`config.mk`:
```
export PLATFORM = ihp-sg13g2
export DESIGN_NAME = fir_decimator
export DESIGN_NICKNAME = d
export VERILOG_FILES = /design/src/rtl/fir_decim_pkg.sv /design/src/rtl/fir_decimator_fifo.sv /design/src/rtl/fir_decimator.sv
export SDC_FILE = /design/constraint.sdc
export NUM_CORES = 1
export LEC_CHECK = 0
export ABC_AREA = 1
export BUFFER_PORTS_ARGS = -buffer_cell sg13g2_buf_2
export CAP_MARGIN = 20
export CORE_ASPECT_RATIO = 0.5
export CORE_MARGIN = 25
export CORE_UTILIZATION = 30
export DETAILED_ROUTE_END_ITERATION = 10
export PLACE_DENSITY = 0.45
export SYNTH_ARGS = -nofsm -noshare
export SYNTH_HDL_FRONTEND = slang
export SYNTH_SLANG_ARGS = --single-unit
```
`constraint.sdc`:
```
create_clock -name clk -period 1.32 [get_ports clk]
set_input_delay 0.264 -clock clk [delete_from_list [all_inputs] [get_ports clk]]
set_output_delay 0.264 -clock clk [all_outputs]
set_load 0.05 [all_outputs]
```
`src/rtl/fir_decim_pkg.sv`:
```
// Shared constants and sample/accumulator types for the FIR decimator slice.
// The default sample width matches the FIR output_signal_y width.
package fir_decim_pkg;
  localparam int DEF_WIDTH      = 16;
  localparam int DEF_DECIM      = 4;
  localparam int DEF_FIFO_DEPTH = 8;
  localparam int DECIM_LOG2     = $clog2(DEF_DECIM);
  localparam int FIFO_AW        = $clog2(DEF_FIFO_DEPTH);

  typedef logic signed [DEF_WIDTH-1:0]            sample_t;
  typedef logic signed [DEF_WIDTH+DECIM_LOG2-1:0] acc_t;
endpackage

```
`src/rtl/fir_decimator_fifo.sv`:
```
// First-word-fall-through FIFO with registered storage; head is valid while !empty.
module sample_fifo #(
  parameter int DW    = 16,
  parameter int DEPTH = 8,
  localparam int AW   = $clog2(DEPTH)
) (
  input  logic          clk,
  input  logic          reset,
  input  logic          push,
  input  logic [DW-1:0] push_data,
  input  logic          pop,
  output logic [DW-1:0] head_data,
  output logic          empty,
  output logic          full,
  output logic [AW:0]   level
);
  logic [DW-1:0] mem [DEPTH];
  logic [AW-1:0] wr_ptr, rd_ptr;
  logic          do_push, do_pop;

  assign empty   = (level == '0);
  assign full    = (level == (AW+1)'(DEPTH));
  assign do_pop  = pop & ~empty;
  // A pop frees the slot the write lands in, so push at full succeeds with pop.
  assign do_push = push & (~full | do_pop);
  assign head_data = mem[rd_ptr];

  always_ff @(posedge clk)
    if (do_push) mem[wr_ptr] <= push_data;

  always_ff @(posedge clk or negedge reset) begin
    if (!reset) begin
      wr_ptr <= '0;
      rd_ptr <= '0;
      level  <= '0;
    end else begin
      if (do_push) wr_ptr <= wr_ptr + AW'(1);
      if (do_pop)  rd_ptr <= rd_ptr + AW'(1);
      case ({do_push, do_pop})
        2'b10:   level <= level + (AW+1)'(1);
        2'b01:   level <= level - (AW+1)'(1);
        default: level <= level;
      endcase
    end
  end
endmodule

```
`src/rtl/fir_decimator.sv`:
```
// Rate reduction by DECIM (down-sample or block mean) feeding a valid/ready FIFO.
module fir_decimator
  import fir_decim_pkg::*;
#(
  parameter int width      = DEF_WIDTH,
  parameter int DECIM      = DEF_DECIM,
  parameter int AVERAGE    = 0,
  parameter int FIFO_DEPTH = DEF_FIFO_DEPTH
) (
  input  logic                          clk,
  input  logic                          reset,
  input  logic signed [width-1:0]       sample_in,
  input  logic                          sample_valid,
  output logic signed [width-1:0]       out_data,
  output logic                          out_valid,
  input  logic                          out_ready,
  output logic [$clog2(FIFO_DEPTH):0]   fill_level,
  output logic                          overflow,
  input  logic                          overflow_clr
);
  localparam int DL2 = $clog2(DECIM);
  typedef logic signed [width+DL2-1:0] sum_t;

  logic [DL2-1:0]   phase;
  sum_t             acc, sum_next, mean;
  logic             first, last, push, pop, empty, full;
  logic [width-1:0] push_data, head_data, hold;

  assign first    = (phase == '0);
  assign last     = (phase == DL2'(DECIM-1));
  assign sum_next = acc + sum_t'(sample_in);
  // Arithmetic shift floors toward -inf; the mean always fits in width bits.
  assign mean     = sum_next >>> DL2;

  assign push      = sample_valid & ((AVERAGE != 0) ? last : first);
  assign push_data = (AVERAGE != 0) ? mean[width-1:0] : sample_in;
  assign out_valid = ~empty;
  assign pop       = out_valid & out_ready;
  assign out_data  = empty ? hold : head_data;

  always_ff @(posedge clk or negedge reset) begin
    if (!reset) begin
      phase    <= '0;
      acc      <= '0;
      hold     <= '0;
      overflow <= 1'b0;
    end else begin
      if (sample_valid) begin
        phase <= last ? '0 : phase + DL2'(1);
        acc   <= first ? sum_t'(sample_in) : sum_next;
      end
      // Keeps out_data steady on the last popped value once the FIFO runs dry.
      if (pop) hold <= head_data;
      if (push & full & ~pop) overflow <= 1'b1;
      else if (overflow_clr)  overflow <= 1'b0;
    end
  end

  sample_fifo #(.DW(width), .DEPTH(FIFO_DEPTH)) u_fifo (
    .clk       (clk),
    .reset     (reset),
    .push      (push),
    .push_data (push_data),
    .pop       (pop),
    .head_data (head_data),
    .empty     (empty),
    .full      (full),
    .level     (fill_level)
  );
endmodule
```
`ihp-sg13g2_excerpts/config.mk`:
```
# Some lines of ihp-sg13g2/config.mk
# The design's config.mk overrides what is set with ?=.
export DONT_USE_CELLS += \
sg13g2_lgcp_1 \
sg13g2_sighold \
sg13g2_slgcp_1 \
sg13g2_dfrbp_2
export IO_PLACER_V ?= Metal2
export IO_PLACER_H ?= Metal3
export CORE_MARGIN ?= 17.5
export PLACE_DENSITY ?= 0.65
export MIN_ROUTING_LAYER    ?= Metal2
export MAX_ROUTING_LAYER    ?= Metal5
```
`ihp-sg13g2_excerpts/tech.lef`:
```
# Some lines of ihp-sg13g2/lef/sg13g2_tech.lef
LAYER Metal1
  TYPE ROUTING ;
  DIRECTION HORIZONTAL ;
  PITCH 0.42 ;
  WIDTH 0.16 ;
END Metal1
LAYER Metal2
  TYPE ROUTING ;
  DIRECTION VERTICAL ;
  PITCH 0.48 ;
  WIDTH 0.20 ;
END Metal2
LAYER Metal3
  TYPE ROUTING ;
  DIRECTION HORIZONTAL ;
  PITCH 0.42 ;
  WIDTH 0.20 ;
END Metal3
LAYER Metal4
  TYPE ROUTING ;
  DIRECTION VERTICAL ;
  PITCH 0.48 ;
  WIDTH 0.20 ;
END Metal4
LAYER Metal5
  TYPE ROUTING ;
  DIRECTION HORIZONTAL ;
  PITCH 0.42 ;
  WIDTH 0.20 ;
END Metal5
# Some lines of ihp-sg13g2/lef/sg13g2_stdcell.lef
SITE CoreSite
  CLASS CORE ;
  SIZE 0.48 BY 3.78 ;
END CoreSite
```
`ihp-sg13g2_excerpts/setRC.tcl`:
```
# Some lines of ihp-sg13g2/setRC.tcl
# kohm/um and pF/um, for estimates until the routed wires are extracted.
set_layer_rc -layer Metal2 -resistance 2.53519E-03 -capacitance 1.69121E-04
set_layer_rc -layer Metal3 -resistance 1.54329E-03 -capacitance 1.82832E-04
set_layer_rc -layer Metal4 -resistance 6.31424E-04 -capacitance 1.66454E-04
set_layer_rc -layer Metal5 -resistance 6.84051E-04 -capacitance 8.57431E-05
set_wire_rc -signal -resistance 2.07259E-03 -capacitance 1.73072E-04
set_wire_rc -clock -resistance 2.48603E-03 -capacitance 1.44812E-04
```
`ihp-sg13g2_excerpts/cells.lib`:
```
/* An excerpt, not the whole library; the values are those that the flow read. It holds, for a
   selection of cell families, the type with the most total area after synthesis of run 1. It also
   covers part of the worst setup path after layout of run 1. Delay tables are given for some arcs
   of that path, cut to the rows and columns near its slews and loads. Where several tables fit an
   arc's edges, the slowest sets its delay; tables that set no delay on this path are left out. The
   other tables are samples, cut to their first index points. Other cells, attributes and tables are
   omitted. */
/* ihp-sg13g2/lib/sg13g2_stdcell_typ_1p20V_25C.lib */
library (sg13g2_stdcell_typ_1p20V_25C) {
  delay_model : table_lookup;
  capacitive_load_unit (1,pf);
  leakage_power_unit : "1pW";
  time_unit : "1ns";
  voltage_unit : "1V";
  input_threshold_pct_fall : 50;
  input_threshold_pct_rise : 50;
  nom_temperature : 25;
  nom_voltage : 1.2;
  output_threshold_pct_fall : 50;
  output_threshold_pct_rise : 50;
  slew_lower_threshold_pct_fall : 20;
  slew_lower_threshold_pct_rise : 20;
  slew_upper_threshold_pct_fall : 80;
  slew_upper_threshold_pct_rise : 80;
  operating_conditions (sg13g2_stdcell_typ_1p20V_25C) {
    process : 1;
    temperature : 25;
    voltage : 1.2;
  }
  power_lut_template (POWER_7x7ds1) {
    variable_1 : input_transition_time;
    variable_2 : total_output_net_capacitance;
  }
  lu_table_template (TIMING_DELAY_7x7ds1) {
    variable_1 : input_net_transition;
    variable_2 : total_output_net_capacitance;
  }
  power_lut_template (passive_POWER_7x1ds1) {
    variable_1 : input_transition_time;
  }
  cell (sg13g2_a21oi_1) {
    area : 9.072;
    cell_leakage_power : 114.477;
    pin (Y) {
      direction : "output";
      function : "!((A1*A2)+B1)";
    }
    pin (A1) {
      direction : "input";
      capacitance : 0.00301392;
    }
    pin (A2) {
      direction : "input";
      capacitance : 0.00304949;
    }
    pin (B1) {
      direction : "input";
      capacitance : 0.00287829;
    }
  }
  cell (sg13g2_a221oi_1) {
    area : 14.5152;
    pin (Y) {
      direction : "output";
      function : "!((A1*A2)+(B1*B2)+C1)";
      timing () {
        related_pin : "B1";
        timing_sense : negative_unate;
        timing_type : combinational;
        when : "(A1 * !A2 * B2 * !C1)";
        cell_rise (TIMING_DELAY_7x7ds1) {
          index_1 ("0.0186, 0.0966");
          index_2 ("0.001, 0.0234");
          values ( \
            "0.0954356, 0.296232", \
            "0.122105, 0.32595" \
          );
        }
      }
    }
    pin (A1) {
      direction : "input";
      capacitance : 0.00296655;
    }
    pin (A2) {
      direction : "input";
      capacitance : 0.00300247;
    }
    pin (B1) {
      direction : "input";
      capacitance : 0.00292453;
    }
    pin (B2) {
      direction : "input";
      capacitance : 0.00302059;
    }
    pin (C1) {
      direction : "input";
      capacitance : 0.0028559;
    }
  }
  cell (sg13g2_buf_2) {
    area : 9.072;
    pin (X) {
      direction : "output";
      function : "A";
      timing () {
        related_pin : "A";
        timing_sense : positive_unate;
        timing_type : combinational;
        cell_rise (TIMING_DELAY_7x7ds1) {
          index_1 ("0.0186, 0.0966, 0.174");
          index_2 ("0.001, 0.0468");
          values ( \
            "0.0560683, 0.126202", \
            "0.0935084, 0.164723", \
            "0.117733, 0.190429" \
          );
        }
      }
    }
    pin (A) {
      direction : "input";
      capacitance : 0.00261926;
    }
  }
  cell (sg13g2_dfrbpq_1) {
    area : 48.9888;
    cell_leakage_power : 510.516;
    pin (Q) {
      direction : "output";
      function : "IQ";
    }
    pin (CLK) {
      direction : "input";
      capacitance : 0.00276968;
      internal_power () {
        rise_power (passive_POWER_7x1ds1) {
          index_1 ("0.0186, 0.0966, 0.174");
          values ( \
            "0.0110468, 0.0106605, 0.0106869" \
          );
        }
      }
    }
    pin (D) {
      direction : "input";
      capacitance : 0.00141962;
    }
    pin (RESET_B) {
      direction : "input";
      capacitance : 0.00508666;
    }
    ff (IQ,IQN) {
      clear : "RESET_B'";
      clocked_on : "CLK";
      next_state : "D";
    }
  }
  cell (sg13g2_dfrbpq_2) {
    area : 50.8032;
    pin (Q) {
      direction : "output";
      function : "IQ";
      timing () {
        related_pin : "CLK";
        timing_sense : non_unate;
        timing_type : rising_edge;
        cell_rise (TIMING_DELAY_7x7ds1) {
          index_1 ("0.0186, 0.0966");
          index_2 ("0.001, 0.0468");
          values ( \
            "0.167479, 0.239245", \
            "0.205028, 0.276785" \
          );
        }
      }
    }
    pin (CLK) {
      direction : "input";
      capacitance : 0.00277906;
    }
    pin (D) {
      direction : "input";
      capacitance : 0.00142328;
    }
    pin (RESET_B) {
      direction : "input";
      capacitance : 0.00513072;
    }
    ff (IQ,IQN) {
      clear : "RESET_B'";
      clocked_on : "CLK";
      next_state : "D";
    }
  }
  cell (sg13g2_mux2_1) {
    area : 18.144;
    pin (X) {
      direction : "output";
      function : "(!S*A0)+(S*A1)";
      timing () {
        related_pin : "S";
        timing_sense : negative_unate;
        timing_type : combinational;
        when : "(A0 * !A1)";
        cell_fall (TIMING_DELAY_7x7ds1) {
          index_1 ("0.0186, 0.0966");
          index_2 ("0.001, 0.0234");
          values ( \
            "0.138607, 0.204684", \
            "0.171992, 0.237997" \
          );
        }
      }
    }
    pin (A0) {
      direction : "input";
      capacitance : 0.00278055;
    }
    pin (A1) {
      direction : "input";
      capacitance : 0.00288461;
    }
    pin (S) {
      direction : "input";
      capacitance : 0.00505031;
    }
  }
  cell (sg13g2_nand2_1) {
    area : 7.2576;
    cell_leakage_power : 81.2456;
    pin (Y) {
      direction : "output";
      function : "!(A*B)";
    }
    pin (A) {
      direction : "input";
      capacitance : 0.00288593;
    }
    pin (B) {
      direction : "input";
      capacitance : 0.00297812;
    }
  }
  cell (sg13g2_nor2_1) {
    area : 7.2576;
    cell_leakage_power : 82.9235;
    pin (Y) {
      direction : "output";
      function : "!(A+B)";
    }
    pin (A) {
      direction : "input";
      capacitance : 0.00304068;
    }
    pin (B) {
      direction : "input";
      capacitance : 0.00291906;
    }
  }
  cell (sg13g2_nor2_2) {
    area : 10.8864;
    pin (Y) {
      direction : "output";
      function : "!(A+B)";
      timing () {
        related_pin : "B";
        timing_sense : negative_unate;
        timing_type : combinational;
        cell_rise (TIMING_DELAY_7x7ds1) {
          index_1 ("0.0186, 0.0966");
          index_2 ("0.001, 0.0234");
          values ( \
            "0.0310609, 0.0993172", \
            "0.0515849, 0.133242" \
          );
        }
      }
    }
    pin (A) {
      direction : "input";
      capacitance : 0.00580332;
    }
    pin (B) {
      direction : "input";
      capacitance : 0.00560432;
    }
  }
  cell (sg13g2_o21ai_1) {
    area : 9.072;
    cell_leakage_power : 126.64;
    pin (Y) {
      direction : "output";
      function : "!((A1+A2)*B1)";
      internal_power () {
        related_pin : "B1";
        rise_power (POWER_7x7ds1) {
          index_1 ("0.0186, 0.0966, 0.174");
          index_2 ("0.001, 0.0234, 0.039");
          values ( \
            "0.00172614, 0.00224959, 0.00224182", \
            "0.00156982, 0.00200902, 0.00204874", \
            "0.00172095, 0.00186158, 0.00200056" \
          );
        }
      }
    }
    pin (A1) {
      direction : "input";
      capacitance : 0.00337155;
    }
    pin (A2) {
      direction : "input";
      capacitance : 0.0033406;
    }
    pin (B1) {
      direction : "input";
      capacitance : 0.00320963;
    }
  }
}
```
==> Use of the excerpt's cells after synthesis of run 1 <==
{ "synth_cell_usage": {"columns": ["lib_cell", "count", "total_area_um2"], "rows": [
  ["dfrbpq_1", 157, 7691.2],
  ["o21ai_1", 141, 1279.2],
  ["nand2_1", 164, 1190.2],
  ["a21oi_1", 60, 544.3],
  ["nor2_1", 45, 326.6],
  ["buf_2", 18, 163.3],
  ["nor2_2", 6, 65.3],
  ["a221oi_1", 2, 29.0],
  ["mux2_1", 1, 18.1],
  ["types not in the excerpt (18)", 218, 2158.6],
  ["total", 812, 13465.9]
]} }

==> Slew, load and delay along the final worst setup path of run 1 <==
With extracted wires. A load is pins plus wire; the timer also models wire resistance, so a delay can differ from the table's value at that load.
{ "layout_path_start": {"kind": "reg-to-output", "launch_clock_arrival_ns": 0.2835} }
{ "layout_arcs": {"columns": ["lib_cell", "arc", "edges", "wire_delay_in_ns", "in_slew_ns", "fanout", "load_pF", "arc_delay_ns"], "rows": [
  ["dfrbpq_2", "CLK to Q", "rise to rise", 0.0000, 0.0203, 6, 0.0335, 0.2188],
  ["buf_2", "A to X", "rise to rise", 0.0006, 0.0786, 5, 0.0386, 0.1424],
  ["mux2_1", "S to X", "rise to fall", 0.0009, 0.0883, 1, 0.0056, 0.1820],
  ["a221oi_1", "B1 to Y", "fall to rise", 0.0001, 0.0416, 1, 0.0034, 0.1249],
  ["nor2_1", "B to Y", "rise to fall", 0.0000, 0.1126, 1, 0.0058, 0.0632],
  ["nor2_2", "B to Y", "fall to rise", 0.0000, 0.0458, 1, 0.0134, 0.0783],
  ["buf_8", "A to X", "rise to rise", 0.0003, 0.0739, 2, 0.0218, 0.0908],
  ["a21oi_2", "A1 to Y", "rise to fall", 0.0008, 0.0265, 1, 0.0122, 0.0630],
  ["buf_8", "A to X", "fall to fall", 0.0002, 0.0561, 1, 0.0545, 0.0994]
]} }
{ "layout_path_end": {"t_arrival_ns": 1.3503, "required_time_ns": 1.0560, "setup_slack_ns": -0.2943} }

==> results of run 1 <==
==> cell usage after synthesis, drive strengths merged <==
| cell type | count |
|---|---|
| nand4 | 1 |
| nand2b | 56 |
| a221oi | 2 |
| tiehi | 1 |
| a22oi | 15 |
| nor2 | 51 |
| nand3 | 52 |
| nand2 | 174 |
| o21ai | 141 |
| inv | 33 |
| nor2b | 1 |
| and2 | 1 |
| a21oi | 61 |
| xnor2 | 9 |
| xor2 | 1 |
| dfrbpq | 157 |
| buf | 55 |
| mux2 | 1 |
==> flip-flops by register name, summed over array words and instances, names as in the netlist <==
| signal | count |
|---|---|
| u_fifo.mem | 128 |
| hold | 16 |
| u_fifo.level | 4 |
| u_fifo.rd_ptr | 3 |
| u_fifo.wr_ptr | 3 |
| phase | 2 |
| overflow | 1 |
==> metrics by stage <==
stage | total power, mW | util | setup WS, ps | TNS, ps
after floorplan | 14.4 | - | -70.7 | -212
after global placement | 17.1 | 0.353 | -132 | -1970
after detailed placement | 17.1 | 0.353 | -149 | -3290
after CTS | 26.0 | 0.420 | -345 | -4710
after global routing | 27.7 | 0.443 | -415 | -7200
final | 26.3 | 0.443 | -294 | -3880
==> area by class of cell <==
type,instances,area share
timing repair buffer,194,0.168
clock inverter,3,0.000835
multi-input combinational,566,0.265
sequential,157,0.394
tie,128,0.0475
inverter,33,0.0110
clock buffer,49,0.114
==> path summary, 6_finish.rpt <==
path | from | end | slack [ps] | cells past startpoint
min reg2reg | u_fifo.mem[0][8] | u_fifo.mem[0][8] | 280 | 2
max reg2reg | u_fifo.level[0] | u_fifo.level[3] | 60 | 14
min | sample_valid | phase[0] | 140 | 2
max in group asynchronous | reset | u_fifo.rd_ptr[1] | 810 | 2
max | u_fifo.rd_ptr[0] | out_data[9] | -290 | 8
min in group asynchronous | reset | phase[1] | 180 | 1
==> critical path, cell delays in order (launching register included) <==
cell	delay, ps
dfrbpq_2	220
buf_2	140
mux2_1	180
a221oi_1	120
nor2_1	60
nor2_2	80
buf_8	90
a21oi_2	60
buf_8	100
==> kinds of logic after synthesis <==
family	count (synthesis)	synth area share
simple gates	336	0.200
compound gates	219	0.151
flops	157	0.571
buf+inv	88	0.0649
xor+xnor	10	0.0108
mux	1	0.00135
other cells	1	0.000539
==> power groups by stage <==
stage          registers (mW)  logic (mW)  clock network [mW]
2_1_floorplan            9.99        4.37                   0
3_3_place_gp             10.2        6.92                   0
3_5_place_dp             10.2        6.97                   0
4_1_cts                  10.2        8.43                7.40
5_1_grt                  10.4        9.67                7.64
6_report                 10.2        8.83                7.32
==> metal layers <==
| metal | wire length [um] | GRT usage |
|---|---|---|
| Metal5 | 0 | 0 |
| Metal3 | 15000 | 0.107 |
| Metal4 | 121 | 0 |
| Metal2 | 14800 | 0.123 |
==> timing repair <==
action / 4_1_cts / 5_1_grt
setup buffers: 21 / 22
hold buffers: 0 / 0
hold endpoints to repair: 0 / 0
pin swaps: 18 / 30
setup endpoints to repair: 28 / 104
gates resized for setup: 99 / 114
==> reports/metrics.cfg, run 1 <==
[outcome]
status = finished with violations
violations = max-fanout violations, negative setup slack

[final_layout]
n_fill_cell = 2652
multi_input_area_um2 = 5190
seq_area_um2 = 7700
final_common_cell = dfrbpq_1
fin_area_um2 = 19500
drive_above_1_share = 0.258
num-nets-final = 1150
syn2layout_area_growth_pct = 45.2
fin_cells = 1130
antenna_cells = 0
layout_common_cells = dfrbpq_1, o21ai_1, nand2_1, tiehi, buf_16

[placed_design]
globalplace.congestion = 0.479
placed_area_um2 = 15600
port_buffers = 42
dpl.hpwl_um = 22000
dp.cells = 1045

[grt]
track_usage = 0.0572
grt-ovfl-total = 0
grt_pass1_vias = 6602
antenna_found_initial = 0
grt_pass1_wl_um = 45700
grt_max_degree = 17

[pwr]
internal-power_mw = 19.0
swShare = 0.277
comb_power_share = 0.336
power.net_switching_mw = 7.29
max-vdd-ir-drop_uv = 44500
leakage_nw = 1690
p_seq_frac = 0.386
p_clk_frac = 0.278
power_density_nw_per_um2 = 1350

[timing]
fin_crit_sh = 1.22
drv_fanout = 1
tightestPinTransition_ps = 299
whs_ps = 137
relSlewSlack = 0.881
fin_crit_ps = 1610
skew_ps = 3.88
rsz0062_at_grt = true
setup_violations = 16
drv_slew = 0
max_freq_mhz = 619
setup_ws_ps = -294
hold_viol = 0

[drt]
via_per_inst = 5.44
num_vias = 6151
drt_iter0_drc = 202
wire_per_inst_um = 26.5
drc_errors = 0
drtAntennaViolNets = 0
wirelength_um = 30000
drtPass1Iterations = 4

[worst_setup_path]
path_class = reg2out
startpoint_type = flop
required_ps = 1060
crit_arrival_ps = 1350
endpoint_kind = output port
path_max_fanout = 6

[logic_synthesis]
ys.warnings.count = 1
synth_largest_area_cell = dfrbpq_1
ys_ff_latch = 157
avgSynthCellArea_um2 = 16.6
synth_top_area_share = 0.571
syn_area_um2 = 13500
ys_seq_area_frac = 0.571
yosys-top-cells-area = dfrbpq_1, o21ai_1, nand2_1, a21oi_1, nand2b_1
syn_inst = 812
synth_cell_types = 27

[clock_tree]
cts_sinks = 157
ctsRootBufferMaster = buf_16
clk_path_buf_depth = 3
htreeDepth = 5
cts_tree = done
clkTransAtPathRegs_ps = 20
insertion_delay_ps = 290
numCtsBuffers = 49

[die]
io_pins = 43
fp.dieH_um = 200
core.rowCount = 39
start_util = 0.305
die_area_um2 = 69900
core_um2 = 44100
tapCellCount = 0
die_w_um = 350

[run]
max_cap_violations = 0

[min_path]
hold_path.class = in2reg

(Power assumes the default switching activity.)
==> run 2: changes to the inputs <==
ABC_CLOCK_PERIOD_IN_PS = 1400   (was not set)
PLACE_DENSITY = 0.47   (was 0.45)
clock period = 1.4 ns   (was 1.32 ns; I/O delays follow)
==> run 2 against run 1 <==
The run still ends with max-fanout violations, negative setup slack unresolved. First-iteration DRC count up 5.9%. Register-to-register slack better by 80 ps. Hold slack better by 22 ps. Critical path depth up 2. Flip-flop and latch count unchanged. Clock skew down 1.1 ps. Sequential power down 6%. Global-route usage down 0.15 points. Power down 8.1%. Core utilization down 2.5 points.
==> reports/metrics.cfg, run 2 (synthesis results as in run 1) <==
[outcome]
status = finished with violations
violations = max-fanout violations, negative setup slack

[pwr]
leakage_nw = 1730
max-vdd-ir-drop_uv = 28700
swShare = 0.275
power_density_nw_per_um2 = 1310
internal-power_mw = 17.5
p_clk_frac = 0.285
p_seq_frac = 0.395
comb_power_share = 0.320
fin_total_pwr_mw = 24.2
power.net_switching_mw = 6.66

[grt]
antenna_found_initial = 0
track_usage = 0.0556
grt_max_degree = 17
grt_pass1_vias = 6435
grt_pass1_wl_um = 44300
grt-ovfl-total = 0

[timing]
rsz0062_at_grt = true
hold_viol = 0
tightestPinTransition_ps = 282
fin_crit_sh = 1.16
setup_ws_ps = -217
max_freq_mhz = 618
drv_fanout = 1
relSlewSlack = 0.888
skew_ps = 2.79
whs_ps = 160
fin_crit_ps = 1620
setup_tns_ps = -2790
drv_slew = 0
setup_violations = 16

[clock_tree]
htreeDepth = 5
cts_tree = done
cts_sinks = 157
numCtsBuffers = 49
insertion_delay_ps = 290
clkTransAtPathRegs_ps = 20
ctsRootBufferMaster = buf_16
clk_path_buf_depth = 3

[placed_design]
globalplace.congestion = 0.466
pre_cts_slack_ps = -93.3
port_buffers = 42
dpl.hpwl_um = 22000
dp.cells = 1058
placed_area_um2 = 15700

[drt]
drtPass1Iterations = 4
drtAntennaViolNets = 0
wirelength_um = 29000
drt_iter0_drc = 214
dr_wl_metal4_um = 246
wire_per_inst_um = 25.9
drc_errors = 0
wl_metal2_um = 14300
dr.max_layer_used = Metal4
metal3RoutedLength_um = 14500
num_vias = 6074
via_per_inst = 5.44

[min_path]
worstHoldStart = sample_valid
hold_end = phase[0]
hold_path.class = in2reg
hold_depth = 2

[final_layout]
fin_cells = 1117
largest_register_ffs = 128
reg_top3 = u_fifo.mem x128, hold x16, u_fifo.level x4
top_register = u_fifo.mem
syn2layout_area_growth_pct = 36.9
finish.utilization = 0.418
n_fill_cell = 2743
num-nets-final = 1137
fin_area_um2 = 18400
antenna_cells = 0
final_common_cell = nand2_1
drive_above_1_share = 0.210
layout_common_cells = nand2_1, dfrbpq_1, o21ai_1, tiehi, buf_1

[die]
fp.dieH_um = 200
die_area_um2 = 69900
tapCellCount = 0
die_w_um = 350
io_pins = 43
core_um2 = 44100
core.rowCount = 39
start_util = 0.305

[worst_setup_path]
endpoint_kind = output port
required_ps = 1120
r2r_end = hold[14]
crit_arrival_ps = 1340
r2r-start = u_fifo.level[3]
startpoint_type = flop
path_class = reg2out
r2r_cells = 10
r2r_slack_ps = 140
path_max_fanout = 8

[run]
max_cap_violations = 0

-- run 2: cell count changes in the layout (fill, tap and decap cells not counted), moves of 3 or more --
cell / delta
inv_4: -3
buf_8: -20
nor2_1: +3
nor2_2: -3
nand2_1: +22
buf_1: +10
nand2_2: -22
a21oi_1: +3
a21oi_2: -3
buf_4: +17
buf_16: -18
-- run 2: critical path, cell delays in order, from the launching register on --
cell and delay, ps:
dfrbpq_2 230, inv_2 80, buf_8 100, buf_1 90, nand2b_1 50, nand3_1 90
a21oi_2 100, a21oi_2 50, buf_2 100, a21oi_2 70, buf_8 100
-- run 2: area by class of cell --
cell class	count	area (um^2)	area share
inverters	33	201	0.0109
repair buffers	181	2290	0.124
flip-flops and latches	157	7700	0.418
multi-input cells	566	5070	0.275
clock buffers	49	2220	0.121
tie cells	128	929	0.0504
clock inverters	3	16.3	0.000886
-- run 2: worst max-delay path by stage --
stage	startpoint	endpoint	cells after the start
floorplan	u_fifo.level[0]	out_data[0]	5
global placement	u_fifo.rd_ptr[1]	out_data[8]	9
detailed placement	u_fifo.rd_ptr[0]	out_data[8]	9
CTS	u_fifo.rd_ptr[0]	out_data[9]	8
global route	u_fifo.rd_ptr[0]	out_data[2]	10
finish	u_fifo.rd_ptr[0]	out_data[4]	10
-- run 2: power groups by stage --
stage                     sequential, mW  clock, mW  combinational [mW]
after floorplan                     9.42          0                4.12
after global placement              9.56          0                6.70
after detailed placement            9.58          0                6.74
after CTS                           9.56       6.96                7.79
after global routing                9.71       7.15                8.53
final                               9.55       6.88                7.75
-- run 2: layer usage --
metal	track usage	vias to the layer above
Metal4	0	0
Metal1	-	3304
Metal2	0.121	2729
Metal3	0.103	41
Metal5	0	-
-- run 2: timing repair --
| item | CTS | global route |
|---|---|---|
| hold buffers | 0 | 0 |
| pin swaps | 13 | 14 |
| cloned | 0 | 0 |
| setup buffers | 4 | 7 |
| setup endpoints to repair | 16 | 35 |
| resized for setup | 73 | 14 |
==> run 3: changes to the inputs <==
ABC_AREA = not set   (was 1)
==> run 3 against run 2 <==
The flow still finishes with violations (max-fanout violations, negative setup slack). Cell count down 34%. Cell area down 2.3%. Clock power about the same. Sequential share of layout area up 1.0 points. Routed wire length down 15%. Clock-buffer cell count unchanged.
==> reports/metrics.cfg, run 3 <==
[min_path]
hold_path.class = in2reg
worstHoldStart = sample_valid
hold_depth = 2

[final_layout]
largest_register_ffs = 128
top_register = u_fifo.mem
drive_above_1_share = 0.228
seq_area_um2 = 7700
fin_area_um2 = 18000
final_common_cell = mux2_1
fin_cells = 742
reg_top3 = u_fifo.mem x128, hold x16, u_fifo.level x4
multi_input_area_um2 = 5180
layout_common_cells = mux2_1, dfrbpq_1, tiehi, buf_16, buf_2
antenna_cells = 0
num-nets-final = 762
syn2layout_area_growth_pct = 33.7
n_fill_cell = 2561
finish.utilization = 0.409

[drt]
drt_iter0_drc = 180
wire_per_inst_um = 33.0
dr_wl_metal4_um = 75
metal3RoutedLength_um = 11900
wirelength_um = 24500
dr.max_layer_used = Metal4
drtAntennaViolNets = 0
drtPass1Iterations = 4
wl_metal2_um = 12500
num_vias = 4280
drc_errors = 0
via_per_inst = 5.77

[timing]
rsz0062_at_grt = true
fin_crit_sh = 1.12
setup_ws_ps = -162
drv_fanout = 1
whs_ps = 161
fin_crit_ps = 1560
max_freq_mhz = 640
tightestPinTransition_ps = 266
setup_violations = 16
setup_tns_ps = -2150
drv_slew = 0
skew_ps = 7.29
relSlewSlack = 0.894
hold_viol = 0

[worst_setup_path]
startpoint_type = flop
required_ps = 1120
r2r-start = u_fifo.level[1]
path_max_fanout = 5
endpoint_kind = output port
crit_start = u_fifo.rd_ptr[0]
path_class = reg2out
crit_arrival_ps = 1280
r2r_cells = 8

[logic_synthesis]
netlist_top_cells_count = mux2_1, dfrbpq_1, mux4_1
syn_area_um2 = 13500
synthSimpleGateAreaFrac = 0.0320
synth_top_area_share = 0.571
synth_cell_types = 32
synth_largest_area_cell = dfrbpq_1
synth_comb_area_leader = multiplexers
avgSynthCellArea_um2 = 27.4
ys.warnings.count = 1
synthXorXnorAreaFrac = 0.00862
syn_inst = 492
yosys-top-cells-area = dfrbpq_1, mux2_1, mux4_1, buf_1, buf_8
synth-compound-area-share = 0.00969
ys_seq_area_frac = 0.571
yosysMostFrequentCell = mux2_1
muxShareOfSynthArea = 0.329
ys_ff_latch = 157
synthFlopType = dfrbpq_1

[pwr]
max-vdd-ir-drop_uv = 17800
swShare = 0.229
p_seq_frac = 0.398
internal-power_mw = 18.5
power.net_switching_mw = 5.50
fin_total_pwr_mw = 24.0
p_clk_frac = 0.288
comb_power_share = 0.315
power_density_nw_per_um2 = 1330
leakage_nw = 1790

[clock_tree]
clk_path_buf_depth = 3
cts_sinks = 157
htreeDepth = 5
numCtsBuffers = 49
ctsRootBufferMaster = buf_16
insertion_delay_ps = 290
clkTransAtPathRegs_ps = 20
cts_tree = done

[die]
die_w_um = 350
fp.dieH_um = 200
core_um2 = 44100
die_area_um2 = 69900
core.rowCount = 39
start_util = 0.306
tapCellCount = 0
io_pins = 43

[placed_design]
pre_cts_slack_ps = 11.0
globalplace.congestion = 0.467
port_buffers = 42
dpl.hpwl_um = 17200
placed_area_um2 = 15000
dp.cells = 660

[grt]
track_usage = 0.0473
grt-ovfl-total = 0
grt_pass1_wl_um = 37100
grt_pass1_vias = 4905
antenna_found_initial = 0
grt_max_degree = 17

[outcome]
violations = max-fanout violations, negative setup slack
status = finished with violations

[run]
max_cap_violations = 0

==> run 3: final cells by class <==
class | instances | share of cell area
clock buffer | 49 | 0.123
clock inverter | 3 | 0.000907
inverter | 7 | 0.00222
multi-input combinational | 274 | 0.287
sequential | 157 | 0.428
tie | 128 | 0.0516
timing repair buffer | 124 | 0.107
==> run 3: path summary, 6_finish.rpt <==
check | endpoint | slack [ps]
setup / recovery | out_data[14] | -160
hold / removal | phase[0] | 160
hold reg to reg | phase[0] | 310
setup reg to reg | u_fifo.mem[3][10] | 70
min in group asynchronous | hold[3] | 240
max in group asynchronous | u_fifo.level[2] | 870
==> run 3: cell families (layout without fill, tap and decap cells) <==
family                    Yosys count  after routing
muxes                             209            209
AOI/OAI and AO/OA                  13             13
xor gates and xnor gates            8              8
and+or+nand+nor                    44             44
buffers and inverters              60            183
other                               1            128
DFF                               157            157
==> run 3: power by group through the flow <==
stage	clock network (mW)	logic, mW	registers [mW]
after floorplan	0	4.92	9.33
after global placement	0	6.35	9.60
after detailed placement	0	6.37	9.61
after CTS	6.98	7.49	9.57
after global routing	7.19	8.04	9.71
final	6.90	7.55	9.54
==> run 3: repair_timing <==
action	4_1_cts	5_1_grt
resized for setup	50	18
hold buffers	0	0
setup buffers	18	13
endpoints found under the setup margin	17	76
pin swaps	2	3
==> run 3: worst max-delay path, cell delays in order, from the launching register on <==
cell and delay [ps]:
dfrbpq_2 200, buf_8 100, buf_8 90, mux4_1 230, mux2_1 130, mux2_2 150, buf_8 90
==> run 3: routing by layer <==
| metal | up-vias | global-route usage |
|---|---|---|
| Metal5 | - | 0 |
| Metal4 | 0 | 0 |
| Metal3 | 15 | 0.0860 |
| Metal2 | 1930 | 0.105 |
| Metal1 | 2335 | - |
